==> config.mk <==
export PLATFORM = asap7
export DESIGN_NAME = jk_bank_writer
export DESIGN_NICKNAME = d
export VERILOG_FILES = /design/src/rtl/jk_bank_pkg.sv /design/src/rtl/jk_drive_enc.sv /design/src/rtl/jk_bank_writer.sv
export SDC_FILE = /design/constraint.sdc
export NUM_CORES = 1
export LEC_CHECK = 0
export BUFFER_PORTS_ARGS = -buffer_cell BUFx4_ASAP7_75t_R
export CAP_MARGIN = 40
export CORE_MARGIN = 1
export CORE_UTILIZATION = 45
export CORNER = BC
export DETAILED_ROUTE_END_ITERATION = 8
export PLACE_DENSITY = 0.83
export RECOVER_POWER = 25
export SYNTH_ARGS = -nofsm -noshare
export SYNTH_HDL_FRONTEND = slang
export SYNTH_HIERARCHICAL = 1
export SYNTH_MINIMUM_KEEP_SIZE = 0
export SYNTH_SLANG_ARGS = --single-unit
==> constraint.sdc <==
# times in ps, capacitances in fF
create_clock -name clk -period 280 [get_ports clk]
set_clock_uncertainty 5 [all_clocks]
set_input_delay 14 -clock clk [delete_from_list [all_inputs] [get_ports clk]]
set_output_delay 14 -clock clk [all_outputs]
set_load 1 [all_outputs]
==> src/rtl/jk_bank_pkg.sv <==
`default_nettype none
// ============================================================================
// Module      : jk_bank_pkg
// Description : Shared encodings for the JK register bank command sequencer:
//               command opcodes, sequencer state encoding, counter width.
// Revision    : 1.0 - initial release
// ============================================================================
package jk_bank_pkg;

  // Width of the saturating error counter
  localparam int ERR_CNT_W = 8;

  // Command opcodes as they appear on cmd_op
  localparam logic [1:0] OP_WRITE  = 2'b00;
  localparam logic [1:0] OP_CLEAR  = 2'b01;
  localparam logic [1:0] OP_SET    = 2'b10;
  localparam logic [1:0] OP_TOGGLE = 2'b11;

  // Sequencer states; IDLE must stay at zero so preset lands there
  typedef enum logic [1:0] {
    ST_IDLE   = 2'd0,
    ST_DRIVE  = 2'd1,
    ST_SETTLE = 2'd2,
    ST_CHECK  = 2'd3
  } state_e;

endpackage : jk_bank_pkg
`default_nettype wire

==> src/rtl/jk_drive_enc.sv <==
`default_nettype none
// ============================================================================
// Module      : jk_drive_enc
// Description : Combinational translation of a command (op + data) into the
//               per-bit J/K drive vectors, plus the word value the bank must
//               read back once the command has been applied.
// Revision    : 1.0 - initial release
// ============================================================================
module jk_drive_enc
  import jk_bank_pkg::*;
#(
  parameter int WIDTH = 8
) (
  input  logic [1:0]       op,
  input  logic [WIDTH-1:0] data,
  input  logic [WIDTH-1:0] old,       // word contents before the update edge
  output logic [WIDTH-1:0] j,
  output logic [WIDTH-1:0] k,
  output logic [WIDTH-1:0] expected
);

  // J/K drive and post-update readback value for each opcode
  always_comb begin
    j        = '0;
    k        = '0;
    expected = '0;
    case (op)
      OP_WRITE: begin
        // J=1,K=0 sets a cell, J=0,K=1 clears it: one of the two per bit
        j        = data;
        k        = ~data;
        expected = data;
      end
      OP_CLEAR: begin
        k        = '1;
        expected = '0;
      end
      OP_SET: begin
        j        = '1;
        expected = '1;
      end
      default: begin  // OP_TOGGLE
        j        = '1;
        k        = '1;
        expected = ~old;
      end
    endcase
  end

endmodule : jk_drive_enc
`default_nettype wire

==> src/rtl/jk_bank_writer.sv <==
`default_nettype none
// ============================================================================
// Module      : jk_bank_writer
// Description : Command sequencer in front of a JK flip-flop register bank.
//               Accepts one command per handshake, drives J/K + one-hot
//               select with a single clock-enable pulse, reads the word back
//               and reports done/err, keeping a saturating error count.
// Revision    : 1.0 - initial release
// ============================================================================
module jk_bank_writer
  import jk_bank_pkg::*;
#(
  parameter int WIDTH  = 8,
  parameter int WORDS  = 4,
  parameter int ADDR_W = 2
) (
  input  logic                 clk,
  input  logic                 preset,
  input  logic                 cmd_valid,
  output logic                 cmd_ready,
  input  logic [1:0]           cmd_op,
  input  logic [ADDR_W-1:0]    cmd_addr,
  input  logic [WIDTH-1:0]     cmd_data,
  output logic [WIDTH-1:0]     jk_j,
  output logic [WIDTH-1:0]     jk_k,
  output logic [WORDS-1:0]     jk_sel,
  output logic                 jk_clk_en,
  input  logic [WIDTH-1:0]     q_rd,
  output logic                 busy,
  output logic                 done,
  output logic                 err,
  output logic [ERR_CNT_W-1:0] err_cnt
);

  state_e               state_q, state_d;
  logic [1:0]           op_q, op_d;
  logic [WIDTH-1:0]     data_q, data_d;
  logic [WIDTH-1:0]     old_q, old_d;
  logic                 mismatch_q, mismatch_d;
  logic                 bad_addr_q, bad_addr_d;
  logic [WIDTH-1:0]     jk_j_q, jk_j_d;
  logic [WIDTH-1:0]     jk_k_q, jk_k_d;
  logic [WORDS-1:0]     jk_sel_q, jk_sel_d;
  logic                 jk_clk_en_q, jk_clk_en_d;
  logic                 done_q, done_d;
  logic                 err_q, err_d;
  logic [ERR_CNT_W-1:0] err_cnt_q, err_cnt_d;

  logic                 accept;
  logic                 addr_bad;
  logic [WORDS-1:0]     sel_onehot;
  logic [1:0]           enc_op;
  logic [WIDTH-1:0]     enc_data;
  logic [WIDTH-1:0]     enc_j;
  logic [WIDTH-1:0]     enc_k;
  logic [WIDTH-1:0]     enc_expected;

  assign cmd_ready = (state_q == ST_IDLE) & ~preset;
  assign accept    = cmd_valid & cmd_ready;
  assign addr_bad  = (int'(cmd_addr) >= WORDS);

  // One-hot decode of the incoming address (all zero for a bad address)
  for (genvar i = 0; i < WORDS; i++) begin : g_sel
    assign sel_onehot[i] = (int'(cmd_addr) == i);
  end

  // The encoder sees the live command while idle (to register the DRIVE
  // pattern at acceptance) and the latched command afterwards (to produce
  // the expected readback during SETTLE).
  assign enc_op   = (state_q == ST_IDLE) ? cmd_op   : op_q;
  assign enc_data = (state_q == ST_IDLE) ? cmd_data : data_q;

  jk_drive_enc #(
    .WIDTH    (WIDTH)
  ) u_enc (
    .op       (enc_op),
    .data     (enc_data),
    .old      (old_q),
    .j        (enc_j),
    .k        (enc_k),
    .expected (enc_expected)
  );

  // Next-state and next-output logic; outputs default to quiescent
  always_comb begin
    state_d     = state_q;
    op_d        = op_q;
    data_d      = data_q;
    old_d       = old_q;
    mismatch_d  = mismatch_q;
    bad_addr_d  = bad_addr_q;
    jk_j_d      = '0;
    jk_k_d      = '0;
    jk_sel_d    = '0;
    jk_clk_en_d = 1'b0;
    done_d      = 1'b0;
    err_d       = 1'b0;
    err_cnt_d   = err_cnt_q;
    case (state_q)
      ST_IDLE: begin
        if (accept) begin
          op_d       = cmd_op;
          data_d     = cmd_data;
          bad_addr_d = addr_bad;
          mismatch_d = 1'b0;
          if (addr_bad) begin
            // Never touch the bank for an out-of-range word
            state_d = ST_CHECK;
          end else begin
            state_d     = ST_DRIVE;
            jk_sel_d    = sel_onehot;
            jk_j_d      = enc_j;
            jk_k_d      = enc_k;
            jk_clk_en_d = 1'b1;
          end
        end
      end
      ST_DRIVE: begin
        // q_rd still shows the pre-edge word; toggle needs it as reference
        old_d    = q_rd;
        jk_sel_d = jk_sel_q;
        state_d  = ST_SETTLE;
      end
      ST_SETTLE: begin
        mismatch_d = (q_rd != enc_expected);
        state_d    = ST_CHECK;
      end
      ST_CHECK: begin
        done_d = 1'b1;
        err_d  = mismatch_q | bad_addr_q;
        if (err_d && (err_cnt_q != '1)) begin
          err_cnt_d = err_cnt_q + ERR_CNT_W'(1);
        end
        state_d = ST_IDLE;
      end
      default: state_d = ST_IDLE;
    endcase
  end

  // State and registered outputs; preset aborts any command in flight
  always_ff @(posedge clk or posedge preset) begin
    if (preset) begin
      state_q     <= ST_IDLE;
      op_q        <= '0;
      data_q      <= '0;
      old_q       <= '0;
      mismatch_q  <= 1'b0;
      bad_addr_q  <= 1'b0;
      jk_j_q      <= '0;
      jk_k_q      <= '0;
      jk_sel_q    <= '0;
      jk_clk_en_q <= 1'b0;
      done_q      <= 1'b0;
      err_q       <= 1'b0;
      err_cnt_q   <= '0;
    end else begin
      state_q     <= state_d;
      op_q        <= op_d;
      data_q      <= data_d;
      old_q       <= old_d;
      mismatch_q  <= mismatch_d;
      bad_addr_q  <= bad_addr_d;
      jk_j_q      <= jk_j_d;
      jk_k_q      <= jk_k_d;
      jk_sel_q    <= jk_sel_d;
      jk_clk_en_q <= jk_clk_en_d;
      done_q      <= done_d;
      err_q       <= err_d;
      err_cnt_q   <= err_cnt_d;
    end
  end

  assign jk_j      = jk_j_q;
  assign jk_k      = jk_k_q;
  assign jk_sel    = jk_sel_q;
  assign jk_clk_en = jk_clk_en_q;
  assign done      = done_q;
  assign err       = err_q;
  assign err_cnt   = err_cnt_q;
  assign busy      = (state_q != ST_IDLE);

endmodule : jk_bank_writer
`default_nettype wire

==> asap7_excerpts/config.mk <==
# Excerpt of asap7/config.mk
# The design's config.mk overrides what is set with ?=.
export DONT_USE_CELLS          = *x1p*_ASAP7* *xp*_ASAP7*
export DONT_USE_CELLS          += SDF* ICG*
export IO_PLACER_H             ?= M4
export IO_PLACER_V             ?= M5
export PLACE_DENSITY ?= 0.60
export MIN_ROUTING_LAYER       ?= M2
export MIN_CLK_ROUTING_LAYER   ?= M4
export MAX_ROUTING_LAYER       ?= M7
==> asap7_excerpts/tech.lef <==
# Excerpt of asap7/lef/asap7_tech_1x_201209.lef
LAYER M1
  TYPE ROUTING ;
  DIRECTION VERTICAL ;
  PITCH 0.036 ;
  WIDTH 0.018 ;
END M1
LAYER M2
  TYPE ROUTING ;
  DIRECTION HORIZONTAL ;
  WIDTH 0.018 ;
  PITCH 0.045 0.036 ;
END M2
LAYER M3
  TYPE ROUTING ;
  DIRECTION VERTICAL ;
  PITCH 0.036 ;
  WIDTH 0.018 ;
END M3
LAYER M4
  TYPE ROUTING ;
  DIRECTION HORIZONTAL ;
  PITCH 0.048 ;
  WIDTH 0.024 ;
END M4
LAYER M5
  TYPE ROUTING ;
  DIRECTION VERTICAL ;
  PITCH 0.048 ;
  WIDTH 0.024 ;
END M5
LAYER M6
  TYPE ROUTING ;
  DIRECTION HORIZONTAL ;
  PITCH 0.064 ;
  WIDTH 0.032 ;
END M6
LAYER M7
  TYPE ROUTING ;
  DIRECTION VERTICAL ;
  PITCH 0.064 ;
  WIDTH 0.032 ;
  TYPE ROUTING ;
  DIRECTION VERTICAL ;
END M7
# Excerpt of asap7/lef/asap7sc7p5t_28_R_1x_220121a.lef
SITE asap7sc7p5t
  CLASS CORE ;
  SIZE 0.054 BY 0.270 ;
END asap7sc7p5t
==> asap7_excerpts/setRC.tcl <==
# Excerpt of asap7/setRC.tcl
# Resistance in kohm and capacitance in fF, per um of wire. Final timing uses extracted values instead.
set_layer_rc -layer M2 -resistance 4.62311E-02 -capacitance 1.84542E-01
set_layer_rc -layer M3 -resistance 3.63251E-02 -capacitance 1.53955E-01
set_layer_rc -layer M4 -resistance 2.03083E-02 -capacitance 1.89434E-01
set_layer_rc -layer M5 -resistance 1.93005E-02 -capacitance 1.71593E-01
set_layer_rc -layer M6 -resistance 1.18619E-02 -capacitance 1.76146E-01
set_layer_rc -layer M7 -resistance 1.25311E-02 -capacitance 1.47030E-01
set_wire_rc -signal -resistance 3.23151E-02 -capacitance 1.73323E-01
set_wire_rc -clock -resistance 5.13971E-02 -capacitance 1.44549E-01
==> asap7_excerpts/cells.lib <==
/* An excerpt, not the whole library; the values are those that the flow read. Cells: for some kinds
   of gate, the type with the most total area after synthesis (run 1). It also covers part of the
   worst setup path after layout (run 1). Delay tables are given for some arcs of that path, cut to
   the rows and columns near its slews and loads. Further tables are examples, with their first few
   index points only. Units and nominal conditions, the same in each file, are given once.
   Everything else is left out. */
/* asap7/lib/NLDM/asap7sc7p5t_INVBUF_RVT_FF_nldm_220122.lib.gz */
library (asap7sc7p5t_INVBUF_RVT_FF_nldm_211120) {
  delay_model : table_lookup;
  capacitive_load_unit (1,ff);
  leakage_power_unit : "1pW";
  time_unit : "1ps";
  voltage_unit : "1V";
  nom_temperature : 0;
  nom_voltage : 0.77;
  operating_conditions (PVT_0P77V_0C) {
    process : 1;
    temperature : 0;
    voltage : 0.77;
  }
  lu_table_template (delay_template_7x7_x1) {
    variable_1 : input_net_transition;
    variable_2 : total_output_net_capacitance;
  }
  cell (BUFx3_ASAP7_75t_R) {
    area : 0.08748;
    pin (Y) {
      direction : output;
      function : "A";
      max_capacitance : 92.16;
      timing () {
        related_pin : "A";
        timing_sense : positive_unate;
        timing_type : combinational;
        cell_rise (delay_template_7x7_x1) {
          index_1 ("20, 40");
          index_2 ("5.76, 11.52, 23.04");
          values ( \
            "20.3944, 25.6585, 35.9459", \
            "24.0605, 29.4169, 39.6587" \
          );
        }
      }
    }
    pin (A) {
      direction : input;
      capacitance : 0.693513;
    }
  }
}
/* asap7/lib/NLDM/asap7sc7p5t_OA_RVT_FF_nldm_211120.lib.gz */
library (asap7sc7p5t_OA_RVT_FF_nldm_211120) {
  lu_table_template (delay_template_7x7_x1) {
    variable_1 : input_net_transition;
    variable_2 : total_output_net_capacitance;
  }
  power_lut_template (power_template_7x7_x1) {
    variable_1 : input_transition_time;
    variable_2 : total_output_net_capacitance;
  }
  cell (OA21x2_ASAP7_75t_R) {
    area : 0.10206;
    leakage_power () {
      value : 118.393;
    }
    pin (Y) {
      direction : output;
      function : "(A1 * B) + (A2 * B)";
      max_capacitance : 92.16;
      timing () {
        related_pin : "A2";
        timing_sense : positive_unate;
        timing_type : combinational;
        cell_rise (delay_template_7x7_x1) {
          index_1 ("20, 40, 80");
          index_2 ("5.76, 11.52");
          values ( \
            "26.2193, 34.1652", \
            "30.0836, 38.1596", \
            "35.08, 43.1209" \
          );
        }
      }
      internal_power () {
        related_pin : "B";
        when : "(!A1 * A2)";
        rise_power (power_template_7x7_x1) {
          index_1 ("5, 10, 20");
          index_2 ("1.44, 2.88");
          values ( \
            "0.2211, 0.231332", \
            "0.215092, 0.224645", \
            "0.210249, 0.217085" \
          );
        }
      }
    }
    pin (A1) {
      direction : input;
      capacitance : 0.618357;
    }
    pin (A2) {
      direction : input;
      capacitance : 0.64849;
    }
    pin (B) {
      direction : input;
      capacitance : 0.636321;
    }
  }
}
/* asap7/lib/NLDM/asap7sc7p5t_SIMPLE_RVT_FF_nldm_211120.lib.gz */
library (asap7sc7p5t_SIMPLE_RVT_FF_nldm_250407) {
  lu_table_template (delay_template_7x7) {
    variable_1 : input_net_transition;
    variable_2 : total_output_net_capacitance;
  }
  cell (NAND2x1_ASAP7_75t_R) {
    area : 0.08748;
    cell_leakage_power : 73.0228;
    leakage_power () {
      value : 73.0228;
    }
    pin (Y) {
      direction : output;
      function : "(!A) + (!B)";
      max_capacitance : 46.08;
    }
    pin (A) {
      direction : input;
      capacitance : 1.07898;
    }
    pin (B) {
      direction : input;
      capacitance : 1.08055;
    }
  }
  cell (XOR2x2_ASAP7_75t_R) {
    area : 0.16038;
    pin (Y) {
      direction : output;
      function : "(A * !B) + (!A * B)";
      max_capacitance : 92.16;
      timing () {
        related_pin : "B";
        timing_sense : non_unate;
        timing_type : combinational;
        cell_fall (delay_template_7x7) {
          index_1 ("20, 40, 80");
          index_2 ("1.44, 2.88, 5.76");
          values ( \
            "22.293, 24.8665, 29.104", \
            "26.215, 28.8467, 33.1533", \
            "32.0822, 34.8474, 39.2838" \
          );
        }
      }
    }
    pin (A) {
      direction : input;
      capacitance : 0.995826;
    }
    pin (B) {
      direction : input;
      capacitance : 1.08174;
    }
  }
}
/* asap7/lib/NLDM/asap7sc7p5t_SEQ_RVT_FF_nldm_220123.lib */
library (asap7sc7p5t_SEQ_RVT_FF_nldm_220123) {
  lu_table_template (delay_template_7x7) {
    variable_1 : input_net_transition;
    variable_2 : total_output_net_capacitance;
  }
  power_lut_template (passive_power_template_7x1) {
    variable_1 : input_transition_time;
  }
  cell (DFFASRHQNx1_ASAP7_75t_R) {
    area : 0.37908;
    leakage_power () {
      value : 190.671;
    }
    pin (QN) {
      direction : output;
      function : "IQN";
      max_capacitance : 46.08;
      timing () {
        related_pin : "CLK";
        timing_sense : non_unate;
        timing_type : rising_edge;
        cell_fall (delay_template_7x7) {
          index_1 ("20, 40, 80");
          index_2 ("1.44, 2.88");
          values ( \
            "44.7739, 51.0991", \
            "48.9207, 55.2367", \
            "54.4289, 60.7485" \
          );
        }
      }
    }
    pin (CLK) {
      direction : input;
      capacitance : 0.503152;
      internal_power () {
        when : "(!D * !RESETN * !SETN * !QN)";
        rise_power (passive_power_template_7x1) {
          index_1 ("5, 10");
          values ( \
            "0.3345, 0.32966" \
          );
        }
      }
    }
    pin (D) {
      direction : input;
      capacitance : 0.623429;
    }
    pin (RESETN) {
      direction : input;
      capacitance : 0.802909;
    }
    pin (SETN) {
      direction : input;
      capacitance : 1.16446;
    }
    ff (IQN,IQNN) {
      clear : "!SETN";
      clocked_on : "CLK";
      next_state : "!D";
      preset : "!RESETN";
    }
  }
}
---- Use of the excerpt's cells after synthesis (run 1) ----
cells by type
  cell                           count  area (um2)
  DFFASRHQNx1                    52     19.712
  OA21x2                         31     3.164
  NAND2x1                        25     2.187
  XOR2x2                         9      1.443
  BUFx3                          1      0.087
  types not in the excerpt (24)  151    12.349
  total                          269    38.943

---- Slew, load and delay along the final worst setup path (run 1) ----
Extracted parasitics: loads include the wires, and delays are computed at the effective capacitance, not at the whole load.
launch
  kind .................................... register -> register
  clock arrival at the launching flip-flop .. 43.3 ps
arc by arc
  cell         arc        edges         wire delay to the input (ps)  input slew (ps)  fanout  load (fF)  cell delay (ps)
  DFFASRHQNx1  CLK to QN  rise to fall  0.0                           36.1             2       1.84       49.8
  NAND2x1      A to Y     fall to rise  0.1                           21.7             8       7.86       32.2
  OA21x2       A2 to Y    rise to rise  0.8                           54.3             7       9.62       37.0
  BUFx3        A to Y     rise to rise  0.4                           34.3             11      10.10      26.4
  NOR2x1       A to Y     rise to fall  0.7                           25.1             2       1.93       15.4
  OAI22x1      B1 to Y    fall to rise  0.2                           17.5             1       1.18       13.1
  XOR2x2       B to Y     rise to fall  0.1                           22.8             1       0.73       21.6
  OR5x1        E to Y     fall to fall  0.1                           6.8              1       0.59       31.2
  AO32x1       A3 to Y    fall to fall  0.0                           10.4             1       0.75       23.2
at the end point
  arrival ................................. 295.6 ps
  data required time ...................... 316.9 ps
  slack ................................... 21.2 ps

==> results.toml, run 1 <==
[power]
p_sw_frac = 0.388
p_int_uw = 836
leakagePower_uw = 0.0253
total_power_uw = 1370
pwr-share-clk = 0.093
power_density_mw_per_mm2 = 26300
seqPwrFrac = 0.312
p_sw_uw = 529
p_comb_frac = 0.595
max-vdd-ir-drop_mv = 8.57

[sta]
hold_viol = 0
drv_slew = 0
fin_crit_sh = 0.924
setup-violations-final = 0
setup_tns_ps = 0
relSlewSlack = 0.603
rsz0062_at_grt = "no"
timing.fmax_mhz = 3860
worst_pin_slew_ps = 127
period_minus_slack_ps = 259

[final_layout]
drive_gt1_frac = 0.407
layout_commonest_cell = "BUFx4"
finalNonFillerCells = 488
nNetsFinal = 442
syn2layout_area_growth_pct = 33.5
design_area_um2 = 52.0
diodes = 0
final_cell_mix = "BUFx4, DFFASRHQNx1, TIEHIx1"
fillers = 446

[placement]
io_buffers = 55
place_congestion = 0.524
hpwl_um = 525
dp.cells = 436
place_area_um2 = 48.0

[route]
drt-total-wl_um = 695
first_iter_violations = 50
dr_total_vias = 2743
drt_pass1_iterations = 4
wl_m4_um = 44
drc = 0
vias_per_cell = 5.62
dr_wl_m3_um = 370
wl_per_cell_um = 1.42
wirelength_m2_um = 247
antenna_left = 0

[hold_path]
holdCritStartpoint = "cmd_op[0]"
hold_path_class = "in -> reg"

[clock_network]
cts_tree = "built"
clockRootBuffer = "BUFx2"
cts_setup_buffers = 0
cts-buffers-inserted = 5
cts_sinks = 52
post_cts_resized = 0
path_clk_slew_ps = 36
cts_buffer_depth = 2
postCtsHoldBufs = 44
htreeDepth = 2
clk_latency_ps = 43

[logic_synthesis]
postSynth.asyncResetShare = 1.00
ys_seq_area_frac = 0.506
synthFlopType = "DFFASRHQNx1"
ys_ff_latch = 52
synth_warnings = 33
ys_types = 29
synthCells = 269
syn-cell-area_um2 = 38.9
syn_area_per_cell_um2 = 0.145

[global_routing]
grt_pass1_vias = 2678
grt_overflow = 0
grt_usage = 0.0720
grt_pass1_wl_um = 1190
grt_max_degree = 33

[critical_path]
worstSetupPathType = "reg -> reg"
arrival_ps = 296
r2r_slack_ps = 21
crit_path_max_incr_delay_ps = 50
critPathRequiredTime_ps = 317
crit_chain = "NAND2x1, OA21x2, BUFx3, NOR2x1, OAI22x1, XOR2x2, OR5x1, AO32x1"
cp-startpoint = "state_q[1]"
crit_slowest_cell = "DFFASRHQNx1"
crit_fanout = 11
critPathCaptureType = "flop"
r2r_start = "state_q[1]"
cp-start-kind = "flop"

[floorplanning]
die_w_um = 11.3
pin_count = 56
core_um2 = 84.8
dieArea_um2 = 128
start_util = 0.459
fp.dieH_um = 11.3
core.rowCount = 34

[outcome]
outcome = "completed"

[flow_run]
maxCapViolCount = 0
==> sequential cells by signal, indices dropped and copies added (netlist names) <==
register	flops
op_q	2
jk_sel	4
err	1
jk_j	8
mismatch_q	1
jk_clk_en	1
state_q	2
jk_k	8
data_q	8
done	1
old_q	8
err_cnt	8
==> synth_stat cells (5+ instances only) <==
cell type	number	share of area
AND3x1	16	0.036
OAI22x1	8	0.030
AO21x1	18	0.040
NAND2x1	25	0.056
BUFx2	8	0.015
NOR2x1	11	0.025
DFFASRHQNx1	52	0.51
AO32x1	5	0.015
OA21x2	31	0.081
OR2x2	9	0.020
INVx1	49	0.055
XOR2x2	9	0.037
==> critical path: cells and delay by family, from the launching register on <==
family,cells,cell delay (ps)
and+or+nand+nor,3,79
AOI/OAI and AO/OA,3,73
DFF,1,50
buffers and inverters,1,26
xor gates and xnor gates,1,22
==> cell type report <==
type	instances	area, um2	area share
multi-input combinational	150	15.4	0.295
inverter	52	2.38	0.0457
clock buffer	5	0.365	0.00701
timing repair buffer	106	9.48	0.182
sequential	52	19.7	0.379
tap	68	1.98	0.0381
tie	52	2.27	0.0437
clock inverter	3	0.467	0.00897
==> through the flow <==
| stage | hold WS, ps | utilization | worst slack [ps] |
|---|---|---|---|
| floorplan | 13.6 | - | 0.864 |
| global placement | 31.4 | 0.567 | 31.3 |
| global route | 3.13 | 0.614 | 15.8 |
| finish | 6.29 | 0.614 | 21.2 |
| CTS | 4.16 | 0.614 | 22.4 |
| detailed placement | 31.9 | 0.567 | 27.1 |
==> power groups by stage <==
stage	combinational (uW)	clock, uW	sequential [uW]
after floorplan	699	0	430
after global placement	791	0	432
after detailed placement	797	0	434
after CTS	812	131	426
after global routing	844	137	432
final	812	127	426
==> path summary, 6_finish.rpt <==
path	end	depth (start not counted)
min in group asynchronous	data_q[7]	3
max in group asynchronous	jk_k[2]	4
worst max-delay path	mismatch_q	8
worst min register to register	err_cnt[7]	1
worst min-delay path	op_q[0]	4
worst max register to register	mismatch_q	8
==> metal layers <==
metal / vias to the layer above / global-route usage / share of wire
M6: 0 / 0 / 0
M4: 40 / 0.0216 / 0.063
M1: 1104 / - / -
M5: 0 / 0.0248 / 0.047
M3: 123 / 0.155 / 0.53
M7: - / 0 / 0
M2: 1476 / 0.150 / 0.36
==> cell families (layout without fill, tap and decap cells) <==
| logic type | after synthesis | in the layout | share of synthesized area |
|---|---|---|---|
| compound gates | 64 | 64 | 0.173 |
| xor+xnor | 12 | 12 | 0.0498 |
| buf+inv | 66 | 166 | 0.0985 |
| flops | 52 | 52 | 0.506 |
| other cells | 1 | 52 | 0.00112 |
| simple gates | 74 | 74 | 0.172 |
No activity file was read; power rests on OpenSTA's default activity.
==> run 2, diff against run 1 <==
--- a/config.mk
+++ b/config.mk
@@ -7,6 +7,7 @@
 export LEC_CHECK = 0
 export BUFFER_PORTS_ARGS = -buffer_cell BUFx4_ASAP7_75t_R
 export CAP_MARGIN = 40
+export CORE_ASPECT_RATIO = 2
 export CORE_MARGIN = 1
 export CORE_UTILIZATION = 45
 export CORNER = BC
==> run 2 against run 1 <==
Clock-buffer cell count is the same. Cell count rose by 5.5%. First-iteration DRC count up 8.0%. Worst hold slack worse by 3.7 ps. Fmax rose by 1.4%. Highest routed layer unchanged. Power increased by 0.24%. Global-route usage rose by 0.14 points. Largest power group unchanged.
==> results.toml, run 2 (same netlist as run 1, synthesis figures left out) <==
[outcome]
outcome = "completed"

[critical_path]
crit_chain = "NAND2x1, BUFx3, NAND2x1, OA21x2, OAI22x1, XOR2x2, OR4x1, OR5x1, AO32x1"
worstSetupPathType = "reg -> reg"
cp-start-kind = "flop"
crit_path_max_incr_delay_ps = 47
crit_slowest_cell = "DFFASRHQNx1"
critPathRequiredTime_ps = 316
critPathCaptureType = "flop"
arrival_ps = 291
cpMostUsedCell = "NAND2x1"
crit_fanout = 21

[power]
total_power_uw = 1370
power_density_mw_per_mm2 = 26000
max-vdd-ir-drop_mv = 5.48
leakagePower_uw = 0.0253

[final_layout]
drive_gt1_frac = 0.406
nNetsFinal = 442
syn2layout_area_growth_pct = 35.0
layout_commonest_cell = "BUFx4"
diodes = 0
design_area_um2 = 52.6
final_cell_mix = "BUFx4, DFFASRHQNx1, TIEHIx1"
final_util = 0.621

[clock_network]
clk_latency_ps = 44
htreeDepth = 2
post_cts_resized = 0
clockRootBuffer = "BUFx4"
cts_sinks = 52
cts-buffers-inserted = 5
cts_buffer_depth = 2
cts_tree = "built"
path_clk_slew_ps = 21
cts_setup_buffers = 0

[placement]
io_buffers = 55
post-place-ws_ps = 27.6
place_area_um2 = 48.8
place_congestion = 0.549
hpwl_um = 564

[global_routing]
grt_usage = 0.0734
grt_pass1_vias = 2764
grt_max_degree = 37
grt_overflow = 0
grt_pass1_wl_um = 1230

[floorplanning]
start_util = 0.460
core_um2 = 84.7
dieArea_um2 = 130
core.rowCount = 48
fp.dieH_um = 15.2
pin_count = 56
die_w_um = 8.58

[route]
dr_total_vias = 2742
antenna_left = 0
first_iter_violations = 54
drc = 0
drt_pass1_iterations = 3
wl_per_cell_um = 1.40
vias_per_cell = 5.32
drt-total-wl_um = 722

[sta]
fin_crit_sh = 0.912
period_minus_slack_ps = 255
setup_tns_ps = 0
hold_viol = 0
rsz0062_at_grt = "no"
timing.fmax_mhz = 3920
setup-violations-final = 0
relSlewSlack = 0.624
drv_slew = 0
worst_pin_slew_ps = 120
worst_slack_ps = 24.7

[flow_run]
maxCapViolCount = 0

[hold_path]
hold_path_class = "in -> reg"
run 2: cell types whose count changed in the layout (fill, tap and decap cells not counted), sizes merged:
cell,change
CKINVDC,-1
run 2: metal layers:
metal  global-route usage  routed length, um  up-vias
M7                      0                  0        -
M6                      0                  0        0
M5                 0.0295                 32        0
M4                 0.0226                 48       34
M3                  0.182                431      128
M2                  0.119                210     1477
M1                      -                  -     1103
run 2: per-stage QoR:
| step | std cells | hold slack (ps) |
|---|---|---|
| global route | 515 | 1.01 |
| floorplan | 320 | 13.6 |
| global placement | 464 | 31.6 |
| CTS | 515 | 0.559 |
| finish | 515 | 2.59 |
| detailed placement | 464 | 31.7 |
run 2: cell type report:
| cell class | instances | area [um2] |
|---|---|---|
| fill | 461 | 32.1 |
| tie | 52 | 2.27 |
| tap | 96 | 2.80 |
| timing repair buffer | 106 | 9.42 |
| multi-input combinational | 150 | 15.4 |
| clock buffer | 5 | 0.510 |
| inverter | 52 | 2.38 |
| clock inverter | 2 | 0.146 |
| sequential | 52 | 19.7 |
run 2: timing repair:
action | in CTS | in global routing
hold buffers | 44 | 0
endpoints found under the hold margin | 54 | 0
setup endpoints to repair | 0 | 0
run 2: critical path: cells and delay by family, from the launching register on:
kind | cells | cell delay (ps)
AO/OA/AOI/OAI | 3 | 68
XOR/XNOR | 1 | 22
buffers and inverters | 1 | 31
flip-flops | 1 | 47
AND/OR/NAND/NOR | 4 | 77
run 2: final timing paths:
kind	start	endpoint	slack, ps	cells after the start
worst max-delay path	state_q[1]	mismatch_q	25	9
worst min-delay path	cmd_addr[0]	jk_sel[0]	3	4
worst max register to register	state_q[1]	mismatch_q	25	9
worst min register to register	err_cnt[7]	err_cnt[7]	35	1
max in group asynchronous	preset	err_cnt[6]	170	4
min in group asynchronous	preset	data_q[1]	3	3
run 2: where the power goes:
| group | switching, uW | internal (uW) |
|---|---|---|
| sequential | 58.7 | 368 |
| combinational | 378 | 433 |
| clock | 84.6 | 47.0 |
| total | 521 | 848 |
==> run 3, diff against run 2 <==
--- a/config.mk
+++ b/config.mk
@@ -14,6 +14,7 @@
 export DETAILED_ROUTE_END_ITERATION = 8
 export PLACE_DENSITY = 0.83
 export RECOVER_POWER = 25
+export REMOVE_ABC_BUFFERS = 1
 export SYNTH_ARGS = -nofsm -noshare
 export SYNTH_HDL_FRONTEND = slang
 export SYNTH_HIERARCHICAL = 1
==> run 3 against run 2 <==
Combinational power hardly changed. Critical path depth is 1 lower. Power is 2.4% higher. Critical endpoint unchanged. Highest routed layer unchanged.
==> results.toml, run 3 (same netlist as run 1, synthesis figures left out) <==
[outcome]
outcome = "completed"

[sta]
drv_slew = 0
fin_crit_sh = 0.930
timing.fmax_mhz = 3840
worst_pin_slew_ps = 116
period_minus_slack_ps = 261
hold_viol = 0
setup-violations-final = 0
relSlewSlack = 0.639
setup_tns_ps = 0
rsz0062_at_grt = "no"

[route]
drt-total-wl_um = 750
drt_pass1_iterations = 4
dr_total_vias = 2822
antenna_left = 0
drc = 0
vias_per_cell = 5.47
first_iter_violations = 65
wl_per_cell_um = 1.45

[clock_network]
cts_tree = "built"
htreeDepth = 2
clk_latency_ps = 45
clockRootBuffer = "BUFx4"
post_cts_resized = 0
cts_buffer_depth = 2
path_clk_slew_ps = 21
cts-buffers-inserted = 5
cts_sinks = 52

[hold_path]
holdCritStartpoint = "cmd_addr[0]"
hold_path_class = "in -> reg"
hold_depth = 4

[power]
max-vdd-ir-drop_mv = 5.42
leakagePower_uw = 0.0256
power_density_mw_per_mm2 = 26500

[floorplanning]
core_um2 = 84.7
start_util = 0.460
die_w_um = 8.58
core.rowCount = 48
dieArea_um2 = 130
pin_count = 56
fp.dieH_um = 15.2

[global_routing]
grt_pass1_wl_um = 1230
grtUsagem2 = 0.114
gr-usage-m4 = 0.0173
grt_pass1_vias = 2806
grt_usage = 0.0743
grt_util_m3 = 0.191
grt_busiest_layer = "M3"
grt_max_degree = 36
grt_overflow = 0

[critical_path]
arrival_ps = 296
critPathCaptureType = "flop"
cp-startpoint = "state_q[1]"
worstSetupPathType = "reg -> reg"
r2r_cells = 8
cp-start-kind = "flop"
critPathRequiredTime_ps = 315
r2r_start = "state_q[1]"
crit_fanout = 10

[final_layout]
diodes = 0
layout_commonest_cell = "BUFx4"
drive_gt1_frac = 0.407
syn2layout_area_growth_pct = 35.8
finalNonFillerCells = 516
final_cell_mix = "BUFx4, DFFASRHQNx1, TIEHIx1"
nNetsFinal = 442

[placement]
io_buffers = 55
dp.cells = 464
hpwl_um = 591
place_congestion = 0.538

[flow_run]
maxCapViolCount = 0
-- run 3: through the flow --
stage	power (uW)	utilization	worst slack, ps	instance area, um2	hold slack (ps)
6_report	1400	0.625	19.5	52.9	1.60
5_1_grt	1450	0.625	14.0	52.9	0.727
4_1_cts	1400	0.625	22.5	52.9	0.535
3_5_place_dp	1230	0.576	26.6	48.8	31.7
3_3_place_gp	1220	0.576	30.5	48.8	31.6
2_1_floorplan	1070	-	-62.9	39.7	7.79
-- run 3: worst paths after layout --
path                                    to  slack (ps)
min in group asynchronous        data_q[3]           6
worst min-delay path             jk_sel[0]           2
worst max register to register  mismatch_q          19
max in group asynchronous          jk_k[1]         171
worst max-delay path            mismatch_q          19
worst min register to register  err_cnt[7]          36
-- run 3: cell type report --
class,instances,area [um2]
tie cells,52,2.27
multi-input cells,150,15.4
fillers,453,31.8
well taps,96,2.80
clock buffers,6,0.744
flip-flops and latches,52,19.7
repair buffers,106,9.48
inverters,52,2.38
clock inverters,2,0.160
-- run 3: critical path, cell delays in order (launching register included) --
cell	delay, ps
DFFASRHQNx1	49
NAND2x1	31
OA21x2	39
NOR2x1	20
OAI22x1	14
XOR2x2	22
OR4x1	26
OR5x1	25
AO32x1	23
-- run 3: power by group --
part / leakage [uW] / internal, uW / switching [uW]
logic: 0.0191 / 433 / 381
registers: 0.00579 / 368 / 59.2
clock network: 0.000723 / 71.3 / 89.8
total: 0.0256 / 873 / 530
-- run 3: what timing repair did --
item                       in CTS  in global routing
setup endpoints to repair       0                  0
hold endpoints to repair       55                  0
setup buffers                   0                  0
hold buffers                   44                  0
-- run 3: metal layers --
metal  wire (um)  vias up
M2           216     1549
M3           461      127
M1             -     1104
M7             0        -
M6             0        0
M4            39       42
M5            33        0
